Note: the PDK is modified. The flow below ran on ASAP7 with modified .lib files, in which the cells' delays, pin capacitances and power were randomly rescaled. The results are therefore not those of the original ASAP7. The other PDK files (.lef, .gds, wire RC) are unchanged.

### src/rtl/rst_seq_pkg.sv
// Shared types and limits for the staggered reset sequencer.
package rst_seq_pkg;

  typedef enum logic [1:0] {
    HOLD,
    STEP,
    RUN
  } state_t;

  localparam int unsigned N_CH_MAX = 16;
  // Wide enough to count 0..N_CH_MAX.
  localparam int unsigned IDX_W    = 5;

  function automatic bit cnt_fits(input int unsigned val, input int unsigned width);
    return (64'(val) >> width) == 64'd0;
  endfunction

endpackage

### src/rtl/rst_seq_if.sv
// Request/status bundle between the reset sequencer and its controller.
interface rst_seq_if #(
  parameter int unsigned N_CH = 3
);
  logic            SwRst_req;
  logic            Kick;
  logic [N_CH-1:0] Rst_n_o;
  logic            Busy;
  logic            Done;
  logic            WdogEvt;

  modport master (
    output SwRst_req,
    output Kick,
    input  Rst_n_o,
    input  Busy,
    input  Done,
    input  WdogEvt
  );

  modport slave (
    input  SwRst_req,
    input  Kick,
    output Rst_n_o,
    output Busy,
    output Done,
    output WdogEvt
  );
endinterface

### src/rtl/rst_seq_cnt.sv
// Up-counter with synchronous clear and enable; tc flags the edge on which the
// count would reach lim, and the counter reloads to zero on that edge.
module rst_seq_cnt #(
  parameter int unsigned CNT_W = 8
) (
  input  logic             clk,
  input  logic             clr,
  input  logic             en,
  input  logic [CNT_W-1:0] lim,
  output logic             tc
);
  logic [CNT_W-1:0] cnt;

  assign tc = en && (cnt == lim - CNT_W'(1));

  always_ff @(posedge clk) begin
    if (clr) begin
      cnt <= '0;
    end else if (en) begin
      cnt <= tc ? '0 : cnt + CNT_W'(1);
    end
  end
endmodule

### src/rtl/rst_seq.sv
// Staggered reset sequencer: holds all channels, then releases them one by one.
// Optional watchdog re-sequence is built only when RST_SEQ_WDOG_EN is defined.
module rst_seq
  import rst_seq_pkg::*;
#(
  parameter int unsigned N_CH     = 3,
  parameter int unsigned HOLD_CYC = 16,
  parameter int unsigned STEP_CYC = 8,
  parameter int unsigned CNT_W    = 8,
  parameter int unsigned WDOG_CYC = 200
) (
  input  logic        Clk,
  input  logic        Rst,
  rst_seq_if.slave    bus
);

  if (N_CH < 1 || N_CH > N_CH_MAX || HOLD_CYC < 1 || STEP_CYC < 1 ||
      !cnt_fits(HOLD_CYC, CNT_W) || !cnt_fits(STEP_CYC, CNT_W) ||
      !cnt_fits(WDOG_CYC, CNT_W)) begin : g_bad_param
    $error("rst_seq: illegal parameter set");
  end

  state_t           state;
  logic [IDX_W-1:0] idx;
  logic [N_CH-1:0]  rst_n;
  logic             busy;
  logic             done;

  logic             restart;
  logic             wdog_fire;
  logic             tmr_en;
  logic             tmr_clr;
  logic             tmr_tc;
  logic [CNT_W-1:0] tmr_lim;

  assign restart = Rst || bus.SwRst_req || wdog_fire;
  assign tmr_en  = (state != RUN);
  assign tmr_clr = restart || (state == RUN);
  assign tmr_lim = (state == HOLD) ? CNT_W'(HOLD_CYC) : CNT_W'(STEP_CYC);

  rst_seq_cnt #(.CNT_W(CNT_W)) u_tmr (
    .clk (Clk),
    .clr (tmr_clr),
    .en  (tmr_en),
    .lim (tmr_lim),
    .tc  (tmr_tc)
  );

`ifdef RST_SEQ_WDOG_EN
  logic wd_en;
  logic wd_clr;
  logic wd_tc;
  logic wdog_evt;

  assign wd_en     = (state == RUN);
  assign wd_clr    = Rst || bus.Kick || !wd_en;
  // A kick on the expiry edge suppresses the event.
  assign wdog_fire = wd_tc && !bus.Kick && !Rst;

  rst_seq_cnt #(.CNT_W(CNT_W)) u_wdog (
    .clk (Clk),
    .clr (wd_clr),
    .en  (wd_en),
    .lim (CNT_W'(WDOG_CYC)),
    .tc  (wd_tc)
  );

  always_ff @(posedge Clk) begin
    if (Rst) wdog_evt <= 1'b0;
    else     wdog_evt <= wdog_fire;
  end

  assign bus.WdogEvt = wdog_evt;
`else
  assign wdog_fire   = 1'b0;
  assign bus.WdogEvt = 1'b0;
`endif

  always_ff @(posedge Clk) begin
    if (restart) begin
      state <= HOLD;
      idx   <= '0;
      rst_n <= '0;
      busy  <= 1'b1;
      done  <= 1'b0;
    end else begin
      case (state)
        HOLD: begin
          if (tmr_tc) begin
            rst_n[0] <= 1'b1;
            idx      <= IDX_W'(1);
            if (N_CH == 1) begin
              state <= RUN;
              busy  <= 1'b0;
              done  <= 1'b1;
            end else begin
              state <= STEP;
            end
          end
        end
        STEP: begin
          if (tmr_tc) begin
            for (int unsigned i = 0; i < N_CH; i++) begin
              if (idx == IDX_W'(i)) rst_n[i] <= 1'b1;
            end
            idx <= idx + IDX_W'(1);
            if (idx == IDX_W'(N_CH - 1)) begin
              state <= RUN;
              busy  <= 1'b0;
              done  <= 1'b1;
            end
          end
        end
        RUN: ;
        default: begin
          state <= HOLD;
          idx   <= '0;
          rst_n <= '0;
          busy  <= 1'b1;
          done  <= 1'b0;
        end
      endcase
    end
  end

  assign bus.Rst_n_o = rst_n;
  assign bus.Busy    = busy;
  assign bus.Done    = done;

endmodule

### src/flat_wrapper.sv
// flat-port wrapper written by rule: the top's interface ports become plain ports
module rst_seq_flat import rst_seq_pkg::*;
#(
  parameter int unsigned N_CH     = 3,
  parameter int unsigned HOLD_CYC = 16,
  parameter int unsigned STEP_CYC = 8,
  parameter int unsigned CNT_W    = 8,
  parameter int unsigned WDOG_CYC = 200
)
  (Clk, Rst, bus_SwRst_req, bus_Kick, bus_Rst_n_o, bus_Busy, bus_Done, bus_WdogEvt);
  rst_seq_if #(.N_CH(N_CH)) bus_i ();
  input  logic Clk;
  input  logic Rst;
  input wire logic [$bits(bus_i.SwRst_req)-1:0] bus_SwRst_req;
  input wire logic [$bits(bus_i.Kick)-1:0] bus_Kick;
  output wire logic [$bits(bus_i.Rst_n_o)-1:0] bus_Rst_n_o;
  output wire logic [$bits(bus_i.Busy)-1:0] bus_Busy;
  output wire logic [$bits(bus_i.Done)-1:0] bus_Done;
  output wire logic [$bits(bus_i.WdogEvt)-1:0] bus_WdogEvt;
  assign bus_i.SwRst_req = bus_SwRst_req;
  assign bus_i.Kick = bus_Kick;
  assign bus_Rst_n_o = bus_i.Rst_n_o;
  assign bus_Busy = bus_i.Busy;
  assign bus_Done = bus_i.Done;
  assign bus_WdogEvt = bus_i.WdogEvt;
  rst_seq #(.N_CH(N_CH), .HOLD_CYC(HOLD_CYC), .STEP_CYC(STEP_CYC), .CNT_W(CNT_W), .WDOG_CYC(WDOG_CYC)) u_core (.Clk(Clk), .Rst(Rst), .bus(bus_i));
endmodule
### config.mk
export PLATFORM = asap7
export DESIGN_NAME = rst_seq_flat
export DESIGN_NICKNAME = d
export VERILOG_FILES = /design/src/rtl/rst_seq_pkg.sv /design/src/rtl/rst_seq_if.sv /design/src/rtl/rst_seq_cnt.sv /design/src/rtl/rst_seq.sv /design/src/flat_wrapper.sv
export SDC_FILE = /design/constraint.sdc
export NUM_CORES = 1
export LEC_CHECK = 0
export BC_NLDM_LIB_FILES = /design/modified/asap7sc7p5t_AO_RVT_FF_nldm_211120.lib /design/modified/asap7sc7p5t_INVBUF_RVT_FF_nldm_220122.lib /design/modified/asap7sc7p5t_OA_RVT_FF_nldm_211120.lib /design/modified/asap7sc7p5t_SIMPLE_RVT_FF_nldm_211120.lib /design/modified/asap7sc7p5t_SEQ_RVT_FF_nldm_220123.lib
export BUFFER_PORTS_ARGS = -buffer_cell BUFx2_ASAP7_75t_R
export CAP_MARGIN = 5
export CORE_AREA = 2 2 8.3 6.6
export CORNER = BC
export CTS_BUF_LIST = BUFx8_ASAP7_75t_R
export DETAILED_ROUTE_END_ITERATION = 16
export DIE_AREA = 0 0 10.3 8.6
export GPL_TIMING_DRIVEN = 0
export PLACE_DENSITY = 0.79
export SYNTH_ARGS = -nofsm -noshare
export SYNTH_HDL_FRONTEND = slang
export SYNTH_SLANG_ARGS = --single-unit
### constraint.sdc
# times in ps, capacitances in fF
create_clock -name Clk -period 320 [get_ports Clk]
set_input_delay 96 -clock Clk [delete_from_list [all_inputs] [get_ports Clk]]
set_output_delay 96 -clock Clk [all_outputs]
set_load 2 [all_outputs]
### asap7_excerpts/config.mk
# Excerpt of asap7/config.mk
# The design's config.mk overrides what is set with ?=.
export DONT_USE_CELLS          = *x1p*_ASAP7* *xp*_ASAP7*
export DONT_USE_CELLS          += SDF* ICG*
export IO_PLACER_H             ?= M4
export IO_PLACER_V             ?= M5
export PLACE_DENSITY ?= 0.60
export MIN_ROUTING_LAYER       ?= M2
export MIN_CLK_ROUTING_LAYER   ?= M4
export MAX_ROUTING_LAYER       ?= M7
### asap7_excerpts/tech.lef
# Excerpt of asap7/lef/asap7_tech_1x_201209.lef
LAYER M1
  TYPE ROUTING ;
  DIRECTION VERTICAL ;
  PITCH 0.036 ;
  WIDTH 0.018 ;
END M1
LAYER M2
  TYPE ROUTING ;
  DIRECTION HORIZONTAL ;
  WIDTH 0.018 ;
  PITCH 0.045 0.036 ;
END M2
LAYER M3
  TYPE ROUTING ;
  DIRECTION VERTICAL ;
  PITCH 0.036 ;
  WIDTH 0.018 ;
END M3
LAYER M4
  TYPE ROUTING ;
  DIRECTION HORIZONTAL ;
  PITCH 0.048 ;
  WIDTH 0.024 ;
END M4
LAYER M5
  TYPE ROUTING ;
  DIRECTION VERTICAL ;
  PITCH 0.048 ;
  WIDTH 0.024 ;
END M5
LAYER M6
  TYPE ROUTING ;
  DIRECTION HORIZONTAL ;
  PITCH 0.064 ;
  WIDTH 0.032 ;
END M6
LAYER M7
  TYPE ROUTING ;
  DIRECTION VERTICAL ;
  PITCH 0.064 ;
  WIDTH 0.032 ;
  TYPE ROUTING ;
  DIRECTION VERTICAL ;
END M7
# Excerpt of asap7/lef/asap7sc7p5t_28_R_1x_220121a.lef
SITE asap7sc7p5t
  CLASS CORE ;
  SIZE 0.054 BY 0.270 ;
END asap7sc7p5t
### asap7_excerpts/setRC.tcl
# Excerpt of asap7/setRC.tcl
# Resistance in kohm and capacitance in fF, per um of wire. Final timing uses extracted values instead.
set_layer_rc -layer M2 -resistance 4.62311E-02 -capacitance 1.84542E-01
set_layer_rc -layer M3 -resistance 3.63251E-02 -capacitance 1.53955E-01
set_layer_rc -layer M4 -resistance 2.03083E-02 -capacitance 1.89434E-01
set_layer_rc -layer M5 -resistance 1.93005E-02 -capacitance 1.71593E-01
set_layer_rc -layer M6 -resistance 1.18619E-02 -capacitance 1.76146E-01
set_layer_rc -layer M7 -resistance 1.25311E-02 -capacitance 1.47030E-01
set_wire_rc -signal -resistance 3.23151E-02 -capacitance 1.73323E-01
set_wire_rc -clock -resistance 5.13971E-02 -capacitance 1.44549E-01
### asap7_excerpts/modified/cells.lib
/* modified .lib (not the original values) */
/* Excerpt of the modified library that the flow read. It holds, for a selection of cell families,
   the type with the most instances after synthesis (run 1). Some cells of the worst setup path
   after synthesis (run 1) are included. Delay tables are given for some arcs of that path, cut to
   the rows and columns near its slews and loads. Further tables are examples, with their first few
   index points only. All files have the units and conditions of the first. Everything else is left
   out. */
/* /design/modified/asap7sc7p5t_AO_RVT_FF_nldm_211120.lib (modified) */
library (asap7sc7p5t_AO_RVT_FF_nldm_211120) {
  delay_model : table_lookup;
  capacitive_load_unit (1,ff);
  leakage_power_unit : "1pW";
  time_unit : "1ps";
  voltage_unit : "1V";
  nom_voltage : 0.77;
  lu_table_template (delay_template_7x7_x1) {
    variable_1 : input_net_transition;
    variable_2 : total_output_net_capacitance;
  }
  cell (AOI21x1_ASAP7_75t_R) {
    area : 0.11664;
    leakage_power () {
      value : 129.268;
    }
    pin (Y) {
      direction : output;
      function : "(!A1 * !B) + (!A2 * !B)";
      max_capacitance : 23.04;
      timing () {
        related_pin : "A1";
        timing_sense : negative_unate;
        timing_type : combinational;
        cell_rise (delay_template_7x7_x1) {
          index_1 ("5, 10");
          index_2 ("0.36, 0.72");
          values ( \
            "5.01324, 5.88367", \
            "5.80301, 6.77067" \
          );
        }
      }
    }
    pin (A1) {
      direction : input;
      capacitance : 1.00423;
    }
    pin (A2) {
      direction : input;
      capacitance : 0.882714;
    }
    pin (B) {
      direction : input;
      capacitance : 1.00571;
    }
  }
}
/* /design/modified/asap7sc7p5t_INVBUF_RVT_FF_nldm_220122.lib (modified) */
library (asap7sc7p5t_INVBUF_RVT_FF_nldm_211120) {
  lu_table_template (delay_template_7x7_x1) {
    variable_1 : input_net_transition;
    variable_2 : total_output_net_capacitance;
  }
  cell (BUFx2_ASAP7_75t_R) {
    area : 0.0729;
    leakage_power () {
      value : 137.426;
    }
    pin (Y) {
      direction : output;
      function : "A";
      max_capacitance : 92.16;
      timing () {
        related_pin : "A";
        timing_sense : positive_unate;
        timing_type : combinational;
        cell_rise (delay_template_7x7_x1) {
          index_1 ("5, 10");
          index_2 ("1.44, 2.88, 5.76");
          values ( \
            "10.6514, 12.571, 15.9749", \
            "11.9312, 13.846, 17.252" \
          );
        }
      }
    }
    pin (A) {
      direction : input;
      capacitance : 0.467404;
    }
  }
  cell (INVx1_ASAP7_75t_R) {
    area : 0.04374;
    leakage_power () {
      value : 48.9243;
    }
    pin (Y) {
      direction : output;
      function : "!A";
      max_capacitance : 46.08;
      timing () {
        related_pin : "A";
        timing_sense : negative_unate;
        timing_type : combinational;
        cell_fall (delay_template_7x7_x1) {
          index_1 ("20, 40, 80");
          index_2 ("1.44, 2.88, 5.76");
          values ( \
            "12.3954, 17.5179, 25.924", \
            "15.8804, 22.807, 33.2449", \
            "20.1605, 29.3056, 43.4648" \
          );
        }
      }
    }
    pin (A) {
      direction : input;
      capacitance : 0.752088;
    }
  }
}
/* /design/modified/asap7sc7p5t_OA_RVT_FF_nldm_211120.lib (modified) */
library (asap7sc7p5t_OA_RVT_FF_nldm_211120) {
  lu_table_template (delay_template_7x7_x1) {
    variable_1 : input_net_transition;
    variable_2 : total_output_net_capacitance;
  }
  cell (OA21x2_ASAP7_75t_R) {
    area : 0.10206;
    leakage_power () {
      value : 203.636;
    }
    pin (Y) {
      direction : output;
      function : "(A1 * B) + (A2 * B)";
      max_capacitance : 92.16;
      timing () {
        related_pin : "A1";
        timing_sense : positive_unate;
        timing_type : combinational;
        cell_rise (delay_template_7x7_x1) {
          index_1 ("5, 10");
          index_2 ("1.44, 2.88");
          values ( \
            "17.8315, 20.7166", \
            "19.4977, 22.3835" \
          );
        }
      }
    }
    pin (A1) {
      direction : input;
      capacitance : 0.624541;
    }
    pin (A2) {
      direction : input;
      capacitance : 0.654975;
    }
    pin (B) {
      direction : input;
      capacitance : 0.642684;
    }
  }
}
/* /design/modified/asap7sc7p5t_SIMPLE_RVT_FF_nldm_211120.lib (modified) */
library (asap7sc7p5t_SIMPLE_RVT_FF_nldm_250407) {
  lu_table_template (delay_template_7x7) {
    variable_1 : input_net_transition;
    variable_2 : total_output_net_capacitance;
  }
  power_lut_template (power_template_7x7) {
    variable_1 : input_transition_time;
    variable_2 : total_output_net_capacitance;
  }
  cell (AND3x1_ASAP7_75t_R) {
    area : 0.08748;
    cell_leakage_power : 61.903;
    leakage_power () {
      value : 61.903;
    }
    pin (Y) {
      direction : output;
      function : "(A * B * C)";
      max_capacitance : 46.08;
      internal_power () {
        related_pin : "C";
        rise_power (power_template_7x7) {
          index_1 ("5, 10");
          index_2 ("0.72, 1.44");
          values ( \
            "0.470762, 0.483547", \
            "0.456881, 0.469528" \
          );
        }
      }
    }
    pin (A) {
      direction : input;
      capacitance : 0.712121;
    }
    pin (B) {
      direction : input;
      capacitance : 0.667567;
    }
    pin (C) {
      direction : input;
      capacitance : 0.703505;
    }
  }
  cell (AND4x2_ASAP7_75t_R) {
    area : 0.11664;
    pin (Y) {
      direction : output;
      function : "(A * B * C * D)";
      max_capacitance : 92.16;
      timing () {
        related_pin : "A";
        timing_sense : positive_unate;
        timing_type : combinational;
        cell_rise (delay_template_7x7) {
          index_1 ("40, 80");
          index_2 ("1.44, 2.88");
          values ( \
            "24.6997, 27.2183", \
            "29.8993, 32.3862" \
          );
        }
      }
    }
    pin (A) {
      direction : input;
      capacitance : 0.715964;
    }
    pin (B) {
      direction : input;
      capacitance : 0.66887;
    }
    pin (C) {
      direction : input;
      capacitance : 0.66639;
    }
    pin (D) {
      direction : input;
      capacitance : 0.685717;
    }
  }
  cell (NAND2x1_ASAP7_75t_R) {
    area : 0.08748;
    cell_leakage_power : 114.646;
    leakage_power () {
      value : 114.646;
    }
    pin (Y) {
      direction : output;
      function : "(!A) + (!B)";
      max_capacitance : 46.08;
      timing () {
        related_pin : "A";
        timing_sense : negative_unate;
        timing_type : combinational;
        cell_rise (delay_template_7x7) {
          index_1 ("5, 10, 20");
          index_2 ("0.72, 1.44, 2.88");
          values ( \
            "10.2365, 12.8795, 18.0171", \
            "12.4001, 15.0588, 20.2314", \
            "16.2285, 19.392, 24.7685" \
          );
        }
      }
      internal_power () {
        related_pin : "B";
        rise_power (power_template_7x7) {
          index_1 ("5, 10, 20");
          index_2 ("0.72, 1.44");
          values ( \
            "0.362589, 0.396427", \
            "0.330702, 0.36006", \
            "0.31943, 0.336993" \
          );
        }
      }
    }
    pin (A) {
      direction : input;
      capacitance : 0.906343;
    }
    pin (B) {
      direction : input;
      capacitance : 0.907662;
    }
  }
  cell (NOR2x1_ASAP7_75t_R) {
    area : 0.08748;
    pin (Y) {
      direction : output;
      function : "(!A * !B)";
      max_capacitance : 46.08;
      timing () {
        related_pin : "B";
        timing_sense : negative_unate;
        timing_type : combinational;
        cell_rise (delay_template_7x7) {
          index_1 ("20, 40, 80");
          index_2 ("2.88, 5.76, 11.52");
          values ( \
            "19.3147, 28.1569, 45.6124", \
            "24.7058, 35.5063, 53.2368", \
            "31.8924, 46.0701, 67.8954" \
          );
        }
      }
    }
    pin (A) {
      direction : input;
      capacitance : 0.806186;
    }
    pin (B) {
      direction : input;
      capacitance : 0.817101;
    }
  }
  cell (NOR2x2_ASAP7_75t_R) {
    area : 0.1458;
    pin (Y) {
      direction : output;
      function : "(!A * !B)";
      max_capacitance : 92.16;
      timing () {
        related_pin : "A";
        timing_sense : negative_unate;
        timing_type : combinational;
        cell_rise (delay_template_7x7) {
          index_1 ("5, 10");
          index_2 ("5.76, 11.52");
          values ( \
            "14.777, 23.5651", \
            "16.3013, 25.1174" \
          );
        }
      }
    }
    pin (A) {
      direction : input;
      capacitance : 1.56015;
    }
    pin (B) {
      direction : input;
      capacitance : 1.64767;
    }
  }
  cell (NOR3x1_ASAP7_75t_R) {
    area : 0.16038;
    cell_leakage_power : 44.6078;
    leakage_power () {
      value : 44.6078;
    }
    pin (Y) {
      direction : output;
      function : "(!A * !B * !C)";
      max_capacitance : 46.08;
    }
    pin (A) {
      direction : input;
      capacitance : 1.06207;
    }
    pin (B) {
      direction : input;
      capacitance : 1.0334;
    }
    pin (C) {
      direction : input;
      capacitance : 1.00433;
    }
  }
  cell (OR5x1_ASAP7_75t_R) {
    area : 0.11664;
    cell_leakage_power : 52.6366;
    leakage_power () {
      value : 52.6366;
    }
    pin (Y) {
      direction : output;
      function : "(A) + (B) + (C) + (D) + (E)";
      max_capacitance : 46.08;
      timing () {
        related_pin : "A";
        timing_sense : positive_unate;
        timing_type : combinational;
        cell_rise (delay_template_7x7) {
          index_1 ("5, 10, 20");
          index_2 ("0.72, 1.44, 2.88");
          values ( \
            "10.465, 12.3348, 15.7278", \
            "11.7911, 13.6606, 17.0618", \
            "13.9847, 15.8743, 19.289" \
          );
        }
      }
    }
    pin (A) {
      direction : input;
      capacitance : 0.58436;
    }
    pin (B) {
      direction : input;
      capacitance : 0.538152;
    }
    pin (C) {
      direction : input;
      capacitance : 0.536088;
    }
    pin (D) {
      direction : input;
      capacitance : 0.536506;
    }
    pin (E) {
      direction : input;
      capacitance : 0.578498;
    }
  }
  cell (TIELOx1_ASAP7_75t_R) {
    area : 0.04374;
    cell_leakage_power : 1.71502;
    leakage_power () {
      value : 1.71502;
    }
    pin (L) {
      direction : output;
      function : "0";
    }
  }
  cell (XNOR2x2_ASAP7_75t_R) {
    area : 0.16038;
    cell_leakage_power : 185.238;
    leakage_power () {
      value : 185.238;
    }
    pin (Y) {
      direction : output;
      function : "(A * B) + (!A * !B)";
      max_capacitance : 92.16;
      timing () {
        related_pin : "A";
        timing_sense : non_unate;
        timing_type : combinational;
        cell_rise (delay_template_7x7) {
          index_1 ("5, 10, 20");
          index_2 ("1.44, 2.88");
          values ( \
            "18.6618, 20.7024", \
            "19.7016, 21.7472", \
            "21.5216, 23.5645" \
          );
        }
      }
    }
    pin (A) {
      direction : input;
      capacitance : 0.876614;
    }
    pin (B) {
      direction : input;
      capacitance : 0.821615;
    }
  }
}
/* /design/modified/asap7sc7p5t_SEQ_RVT_FF_nldm_220123.lib (modified) */
library (asap7sc7p5t_SEQ_RVT_FF_nldm_220123) {
  lu_table_template (delay_template_7x7) {
    variable_1 : input_net_transition;
    variable_2 : total_output_net_capacitance;
  }
  power_lut_template (passive_power_template_7x1) {
    variable_1 : input_transition_time;
  }
  cell (DFFHQNx1_ASAP7_75t_R) {
    area : 0.2916;
    leakage_power () {
      value : 152.205;
    }
    pin (QN) {
      direction : output;
      function : "IQN";
      max_capacitance : 46.08;
      timing () {
        related_pin : "CLK";
        timing_sense : non_unate;
        timing_type : rising_edge;
        cell_rise (delay_template_7x7) {
          index_1 ("5, 10, 20");
          index_2 ("0.72, 1.44");
          values ( \
            "29.3668, 32.265", \
            "30.7352, 33.5988", \
            "32.9658, 35.8657" \
          );
        }
      }
    }
    pin (CLK) {
      direction : input;
      capacitance : 0.448929;
      internal_power () {
        when : "(!D * !QN)";
        fall_power (passive_power_template_7x1) {
          index_1 ("5, 10");
          values ( \
            "0.751836, 0.745767" \
          );
        }
      }
    }
    pin (D) {
      direction : input;
      capacitance : 0.534361;
    }
    ff (IQN,IQNN) {
      clocked_on : "CLK";
      next_state : "!D";
    }
  }
}
The following results are with the modified .lib, not the original.
Cells and area after synthesis (run 1), for the excerpt's cell types.
Cells by type: DFFHQNx1 (count 19, area of all instances 5.540 µm²); INVx1 (count 12, area of all instances 0.525 µm²); AND3x1 (count 7, area of all instances 0.612 µm²); NAND2x1 (count 7, area of all instances 0.612 µm²); BUFx2 (count 7, area of all instances 0.510 µm²); OA21x2 (count 5, area of all instances 0.510 µm²); NOR3x1 (count 3, area of all instances 0.481 µm²); AOI21x1 (count 3, area of all instances 0.350 µm²); OR5x1 (count 3, area of all instances 0.350 µm²); NOR2x1 (count 3, area of all instances 0.262 µm²); XNOR2x2 (count 2, area of all instances 0.321 µm²); AND4x2 (count 2, area of all instances 0.233 µm²); NOR2x2 (count 1, area of all instances 0.146 µm²); TIELOx1 (count 1, area of all instances 0.044 µm²); types not in the excerpt (21) (count 44, area of all instances 5.132 µm²); total (count 119, area of all instances 15.630 µm²).

Cell delays on the worst setup path before layout (run 1). OpenSTA, ideal clock, no wires.

Path kind: input to register. Input arrival: 96.0 ps.

Arcs: NOR2x2 (pins A to Y, edges fall to rise, input slew 0.0 ps, load 6.45 fF, cell delay 14.3 ps, output arrival 110.3 ps); INVx1 (pins A to Y, edges rise to fall, input slew 25.9 ps, load 3.90 fF, cell delay 22.3 ps, output arrival 132.6 ps); NOR2x1 (pins B to Y, edges fall to rise, input slew 29.4 ps, load 6.04 fF, cell delay 32.5 ps, output arrival 165.0 ps); AND4x2 (pins A to Y, edges rise to rise, input slew 48.5 ps, load 0.53 fF, cell delay 24.2 ps, output arrival 189.3 ps).

Data arrival time: 189.3 ps. Data required time: 306.8 ps. Path slack: 117.6 ps.

The following results are with the modified .lib, not the original.
==> metrics.txt, run 1 <==
Pre-antenna DRT Iters 4; Worst Tran Pin Value 58.3 ps; CTS Hold Bufs 0; hold path depth 1; CP startpoint Rst; via count 1017; Skew-Pair Late Insertion Delay 27 ps; CTS Buffer Depth 2; number of remaining DRC errors 0; post-CTS setup buffers 0; DR iter-0 viols 54; Final Hold Fails 0; drt wl/cell 1.58 µm; total track usage 0.0366; synthesis warning total 1; num ports 10; Worst Clk Skew 1.42 ps; clock buffer count from CTS 3; die span in x 10.3 µm; count of buffers from port buffering 7; #FFs+latches synth 19; Synth cell types 35; Row Count 16; grt ovf 0; Routed Antenna Nets 0; clock slew at reported path FFs 9 ps; dpl hpwl 198 µm; root buffer cell BUFx8; Leak 14.9 nW; post-synthesis async set-or-reset flop share 0; filler instances 141; TNS Setup 0 ps; M3 WL 117 µm; Initial Util 0.583; Mapped Avg Cell Area 0.131 µm²; die area 88.6 µm²; PostCTS Resize Cnt 0; CTS tree done; number of slew-limit violations in the final report 0; worst hold path type reg -> reg; routed wire length 256 µm; worst r2r src u_core.u_tmr.cnt[4]; Synth-to-Final Area Change 12.9%; M2 wire length 104 µm; largest cells by area after synthesis DFFHQNx1, AND3x1, AND4x1; hold-critical path endpoint u_core.bus.Rst_n_o[1]; RSZ-0062 raised after global routing no; status finished clean; Die Y 8.60 µm; Worst EP arrival 219 ps; setup violators final 0; hold wc startpoint u_core.bus.Rst_n_o[1]; WP data required 340 ps; area leader, netlist DFFHQNx1; slew margin rel. 0.818; Max Cap Viol 0; Syn Nets 123; share of layout cells above drive strength 1 0.362; routed wl M4 31 µm; Synth top cells by count DFFHQNx1, INVx1, AND3x1, BUFx2, NAND2x1; Worst IR Drop VDD 0.00238 V; H-tree Lvls 1; clk sinks 19; CP max FO 10; largest net degree at the start of global routing 11; most common cell in the netlist DFFHQNx1; Design Power 174 µW; vias per inst 6.28; core area 26.8 µm²; clock period minus worst slack 200 ps; Critical Setup Path Class in -> reg; GP Congestion 0.512; power per cell area 9880 nW/µm²; fin crit share 0.624; Worst setup SP type primary input; Mapped Area 15.6 µm²; Setup crit end kind register; top cell type's share of synthesized area 0.354; vias in the first global route 935; highest clock rate 5010 MHz; Nets 135; register area share after synthesis 0.354; worst r2r path cells 6; first-pass GRT wire length 425 µm; r2r endpoint u_core.bus.Busy; R2R Setup Slk 167 ps; synthesized instance count 119; antenna cells 0; predominant post-synthesis flop cell DFFHQNx1
cell type report:
type                    count  area, µm²  share of cell area
inverters                  12      0.525              0.0298
plain buffers              11       1.09              0.0620
clock buffers               3      0.525              0.0298
flip-flops and latches     19       5.54               0.314
multi-input cells          76       8.43               0.478
repair buffers              7      0.510              0.0289
clock inverters             1     0.0437             0.00248
well taps                  32      0.933              0.0529
tie cells                   1     0.0437             0.00248
report_power, final:
group | switching (mW) | internal [mW]
logic | 0.00425 | 0.00418
clock network | 0.0260 | 0.0462
registers | 0.000227 | 0.0934
layout by cell type (no fill, tap or decap), types with 4 or more instances in the layout:
| master | netlist | final |
|---|---|---|
| DFFHQNx1 | 19 | 19 |
| BUFx2 | 7 | 14 |
| INVx1 | 12 | 13 |
| AND3x1 | 7 | 7 |
| NAND2x1 | 7 | 7 |
| AND2x2 | 6 | 6 |
| AND4x1 | 6 | 6 |
| OA21x2 | 5 | 5 |
| BUFx6f | 4 | 4 |
per-stage QoR:
stage	hold WS, ps	instance area (µm²)	worst slack [ps]	std cells	utilization
2_1_floorplan	29.2	15.6	118	119	-
3_3_place_gp	29.9	17.1	90.8	158	0.636
3_5_place_dp	30.4	17.1	90.4	158	0.636
4_1_cts	30.7	17.6	123	162	0.658
5_1_grt	32.1	17.6	119	162	0.658
6_report	30.8	17.6	120	162	0.658
state kept, by name, summed over array words and instances (netlist names):
| signal | count |
|---|---|
| u_core.bus.Rst_n_o | 3 |
| u_core.u_tmr.cnt | 8 |
| u_core.bus.Busy | 1 |
| u_core.idx | 5 |
| u_core.state | 2 |
worst max-delay path, cell delays in order:
cell,delay [ps]
BUFx2,10
NOR2x2,18
INVx1,28
NOR2x1,39
AND4x2,26
metal layers:
metal | share of wire | vias to the layer above | GRT usage
M1 | - | 424 | -
M2 | 0.41 | 533 | 0.0860
M3 | 0.46 | 52 | 0.0643
M4 | 0.12 | 8 | 0.0205
M5 | 0.012 | 0 | 0.00692
M6 | 0 | 0 | 0
M7 | 0 | - | 0
logic make-up after synthesis:
kind of cell	Yosys count	synth area share
AO/OA/AOI/OAI	16	0.112
XOR/XNOR	5	0.0532
buffers and inverters	23	0.104
flip-flops	19	0.354
other	1	0.00280
AND/OR/NAND/NOR	55	0.374
how the worst max path moves through the flow:
stage / endpoint / slack, ps / depth (start not counted)
2_1_floorplan: u_core.u_tmr.cnt[3] / 118 / 4
3_3_place_gp: u_core.u_tmr.cnt[3] / 91 / 5
3_5_place_dp: u_core.u_tmr.cnt[3] / 90 / 5
4_1_cts: u_core.u_tmr.cnt[3] / 123 / 5
5_1_grt: u_core.u_tmr.cnt[3] / 119 / 5
6_report: u_core.u_tmr.cnt[3] / 120 / 5
Note: power is estimated with default switching activity, not from simulation.
==> run 2: changes to the inputs <==
--- a/config.mk
+++ b/config.mk
@@ -5,16 +5,17 @@
 export SDC_FILE = /design/constraint.sdc
 export NUM_CORES = 1
 export LEC_CHECK = 0
+export ABC_AREA = 1
 export BC_NLDM_LIB_FILES = /design/modified/asap7sc7p5t_AO_RVT_FF_nldm_211120.lib /design/modified/asap7sc7p5t_INVBUF_RVT_FF_nldm_220122.lib /design/modified/asap7sc7p5t_OA_RVT_FF_nldm_211120.lib /design/modified/asap7sc7p5t_SIMPLE_RVT_FF_nldm_211120.lib /design/modified/asap7sc7p5t_SEQ_RVT_FF_nldm_220123.lib
 export BUFFER_PORTS_ARGS = -buffer_cell BUFx2_ASAP7_75t_R
 export CAP_MARGIN = 5
-export CORE_AREA = 2 2 8.3 6.6
+export CORE_AREA = 2 2 8.7 6.9
 export CORNER = BC
 export CTS_BUF_LIST = BUFx8_ASAP7_75t_R
 export DETAILED_ROUTE_END_ITERATION = 16
-export DIE_AREA = 0 0 10.3 8.6
+export DIE_AREA = 0 0 10.7 8.9
 export GPL_TIMING_DRIVEN = 0
-export PLACE_DENSITY = 0.79
+export PLACE_DENSITY = 0.76
 export SYNTH_ARGS = -nofsm -noshare
 export SYNTH_HDL_FRONTEND = slang
 export SYNTH_SLANG_ARGS = --single-unit
==> constraint.sdc (replaced) <==
# times in ps, capacitances in fF
create_clock -name Clk -period 180 [get_ports Clk]
set_input_delay 54 -clock Clk [delete_from_list [all_inputs] [get_ports Clk]]
set_output_delay 54 -clock Clk [all_outputs]
set_load 2 [all_outputs]
The following results are with the modified .lib, not the original.
==> metrics.txt, run 2 <==
status finished clean; hold path depth 1; Worst IR Drop VDD 0.00463 V; fin crit share 0.877; clk sinks 19; largest net degree at the start of global routing 11; Synth top cells by count INVx1, DFFHQNx1, AOI21x1, AND3x1, AND2x2; total track usage 0.0344; register area share after synthesis 0.341; Worst Tran Pin Value 84.6 ps; CTS tree done; WP data required 197 ps; worst r2r src u_core.state[1]; number of remaining DRC errors 0; power per cell area 16700 nW/µm²; die area 95.2 µm²; #FFs+latches synth 19; Sw Share 0.177; Routed Antenna Nets 0; num ports 10; R2R Setup Slk 22 ps; DR iter-0 viols 18; synthesis warning total 1; slew margin rel. 0.736; number of slew-limit violations in the final report 0; Max Cap Viol 0; Worst Path Buf+Inv 5; top cell type's share of synthesized area 0.341; Synth-to-Final Area Change 12.7%; Pre-antenna DRT Iters 2; Row Count 17; vias per inst 5.80; Skew-Pair Late Insertion Delay 27 ps; CTS Buffer Depth 2; post-synthesis simple-gate area fraction 0.295; Nets 151; grt ovf 0; most common cell in the netlist INVx1; worst hold path type reg -> reg; vias in the first global route 982; hold-critical path endpoint u_core.u_tmr.cnt[6]; max reg flops 8; critical path cell sequence BUFx12f -> INVx8 -> NOR2x2 -> INVx4 -> AO21x2 -> INVx4 -> NOR2x2 -> AOI21x1 -> INVx2 -> AOI21x1; GP Congestion 0.485; RSZ-0062 raised after global routing no; Mapped Avg Cell Area 0.121 µm²; area leader, netlist DFFHQNx1; adder-cell share of the synthesized area 0; setup violators final 0; Worst setup SP type register; Mapped Area 16.3 µm²; root buffer cell BUFx8; via count 1044; Critical Setup Path Class reg -> reg; Worst EP arrival 175 ps; post-synthesis async set-or-reset flop share 0; drt wl/cell 1.33 µm; synthesized instance count 135; first-pass GRT wire length 428 µm; Worst Clk Skew 0.932 ps; clock slew at reported path FFs 9 ps; Crit-path slowest cell DFFHQNx1; commonest cells after routing, fill and taps aside INVx1, DFFHQNx1, AOI21x1, AND3x1, AND2x2; worst r2r path cells 10; Clock Power Share 0.424; routed wire length 239 µm; clock period minus worst slack 158 ps; largest cells by area after synthesis DFFHQNx1, AOI21x1, AND3x1; r2r endpoint u_core.bus.Rst_n_o[2]; predominant post-synthesis flop cell DFFHQNx1; dpl hpwl 194 µm; Compound-Gate Fraction of Synth Area 0.206; hold wc startpoint u_core.u_tmr.cnt[6]; Setup crit end kind register; TNS Setup 0 ps; share of layout cells above drive strength 1 0.267; Synth cell types 26; Syn Nets 139; Final Hold Fails 0; Leak 15.7 nW; clock buffer count from CTS 3; max incr delay on CP 36 ps; Initial Util 0.534; Sequential Power Share 0.545; Die Y 8.90 µm; H-tree Lvls 1; PostCTS Resize Cnt 0; core area 30.5 µm²; CTS Hold Bufs 0; combinational family with the most area after synthesis simple AND/OR/NAND/NOR gates; count of buffers from port buffering 7; most common cell after layout, fill and taps aside INVx1; dpl cell area 17.8 µm²; xor/xnor share of the synthesized area 0.0394; NetSw 54.1 µW; Int Power 252 µW; antenna cells 0; Reg with most FFs u_core.u_tmr.cnt; CP top delay family buffers and inverters; post-CTS setup buffers 0; die span in x 10.7 µm; CP max FO 7; highest clock rate 6330 MHz; combinational group share of total power 0.030; design area 18.3 µm²
[run 2: cell types whose count changed after synthesis, moves of 4 or more]
cell / delta
AOI21x1: +13
INVx1: +10
AND3x1: +8
AND4x1: -6
AND2x2: +5
BUFx2: -5
NOR2x1: +5
AO21x1: +4
OA21x2: -4
[run 2: logic make-up after synthesis]
family / Yosys count
and+or+nand+nor: 52
buffers and inverters: 30
AOI/OAI and AO/OA: 29
DFF: 19
xor gates and xnor gates: 4
other: 1
[run 2: power groups by stage]
stage | registers, mW | clock network, mW | logic [mW]
after floorplan | 0.171 | 0 | 0.00739
after global placement | 0.171 | 0 | 0.00918
after detailed placement | 0.171 | 0 | 0.00923
after CTS | 0.167 | 0.132 | 0.00925
after global routing | 0.167 | 0.137 | 0.00983
final | 0.167 | 0.130 | 0.00928
[run 2: worst reg2reg max path, stage delays in order (launching register included)]
cell and delay, ps:
DFFHQNx1 36, BUFx12f 14, INVx8 8, NOR2x2 15
INVx4 11, AO21x2 20, INVx4 9, NOR2x2 13
AOI21x1 10, INVx2 7, AOI21x1 7
[run 2: area by class of cell]
class	count	area (µm²)
fill	164	12.1
multi-input combinational	85	8.79
sequential	19	5.54
inverter	26	1.34
tap	34	0.991
buffer	4	0.554
clock buffer	3	0.525
timing repair buffer	7	0.510
clock inverter	1	0.0437
tie	1	0.0437
[run 2: worst max-delay path by stage]
stage	startpoint	to	slack [ps]	depth (start not counted)
6_report	u_core.state[1]	u_core.bus.Rst_n_o[2]	22	10
5_1_grt	u_core.state[1]	u_core.bus.Rst_n_o[2]	16	10
4_1_cts	u_core.state[1]	u_core.bus.Rst_n_o[2]	23	10
3_5_place_dp	Rst	u_core.bus.Rst_n_o[1]	7	5
3_3_place_gp	Rst	u_core.bus.Rst_n_o[1]	7	5
2_1_floorplan	Rst	u_core.bus.Rst_n_o[1]	31	4
[run 2: layer usage]
| metal | vias up | track usage | routed length, µm |
|---|---|---|---|
| M1 | 450 | - | - |
| M2 | 557 | 0.0815 | 111 |
| M3 | 34 | 0.0584 | 106 |
| M4 | 3 | 0.0215 | 20 |
| M5 | 0 | 0.00668 | 1 |
| M6 | 0 | 0 | 0 |
| M7 | - | 0 | 0 |
[run 2: through the flow]
stage,setup slack [ps],hold WS (ps),utilization,power [mW],cells
after floorplan,31.2,30.7,-,0.179,135
after global placement,7.04,31.5,0.583,0.180,176
after detailed placement,6.56,31.9,0.583,0.180,176
after CTS,22.8,32.2,0.602,0.309,180
after global routing,15.9,33.8,0.602,0.313,180
final,22.1,32.3,0.602,0.306,180
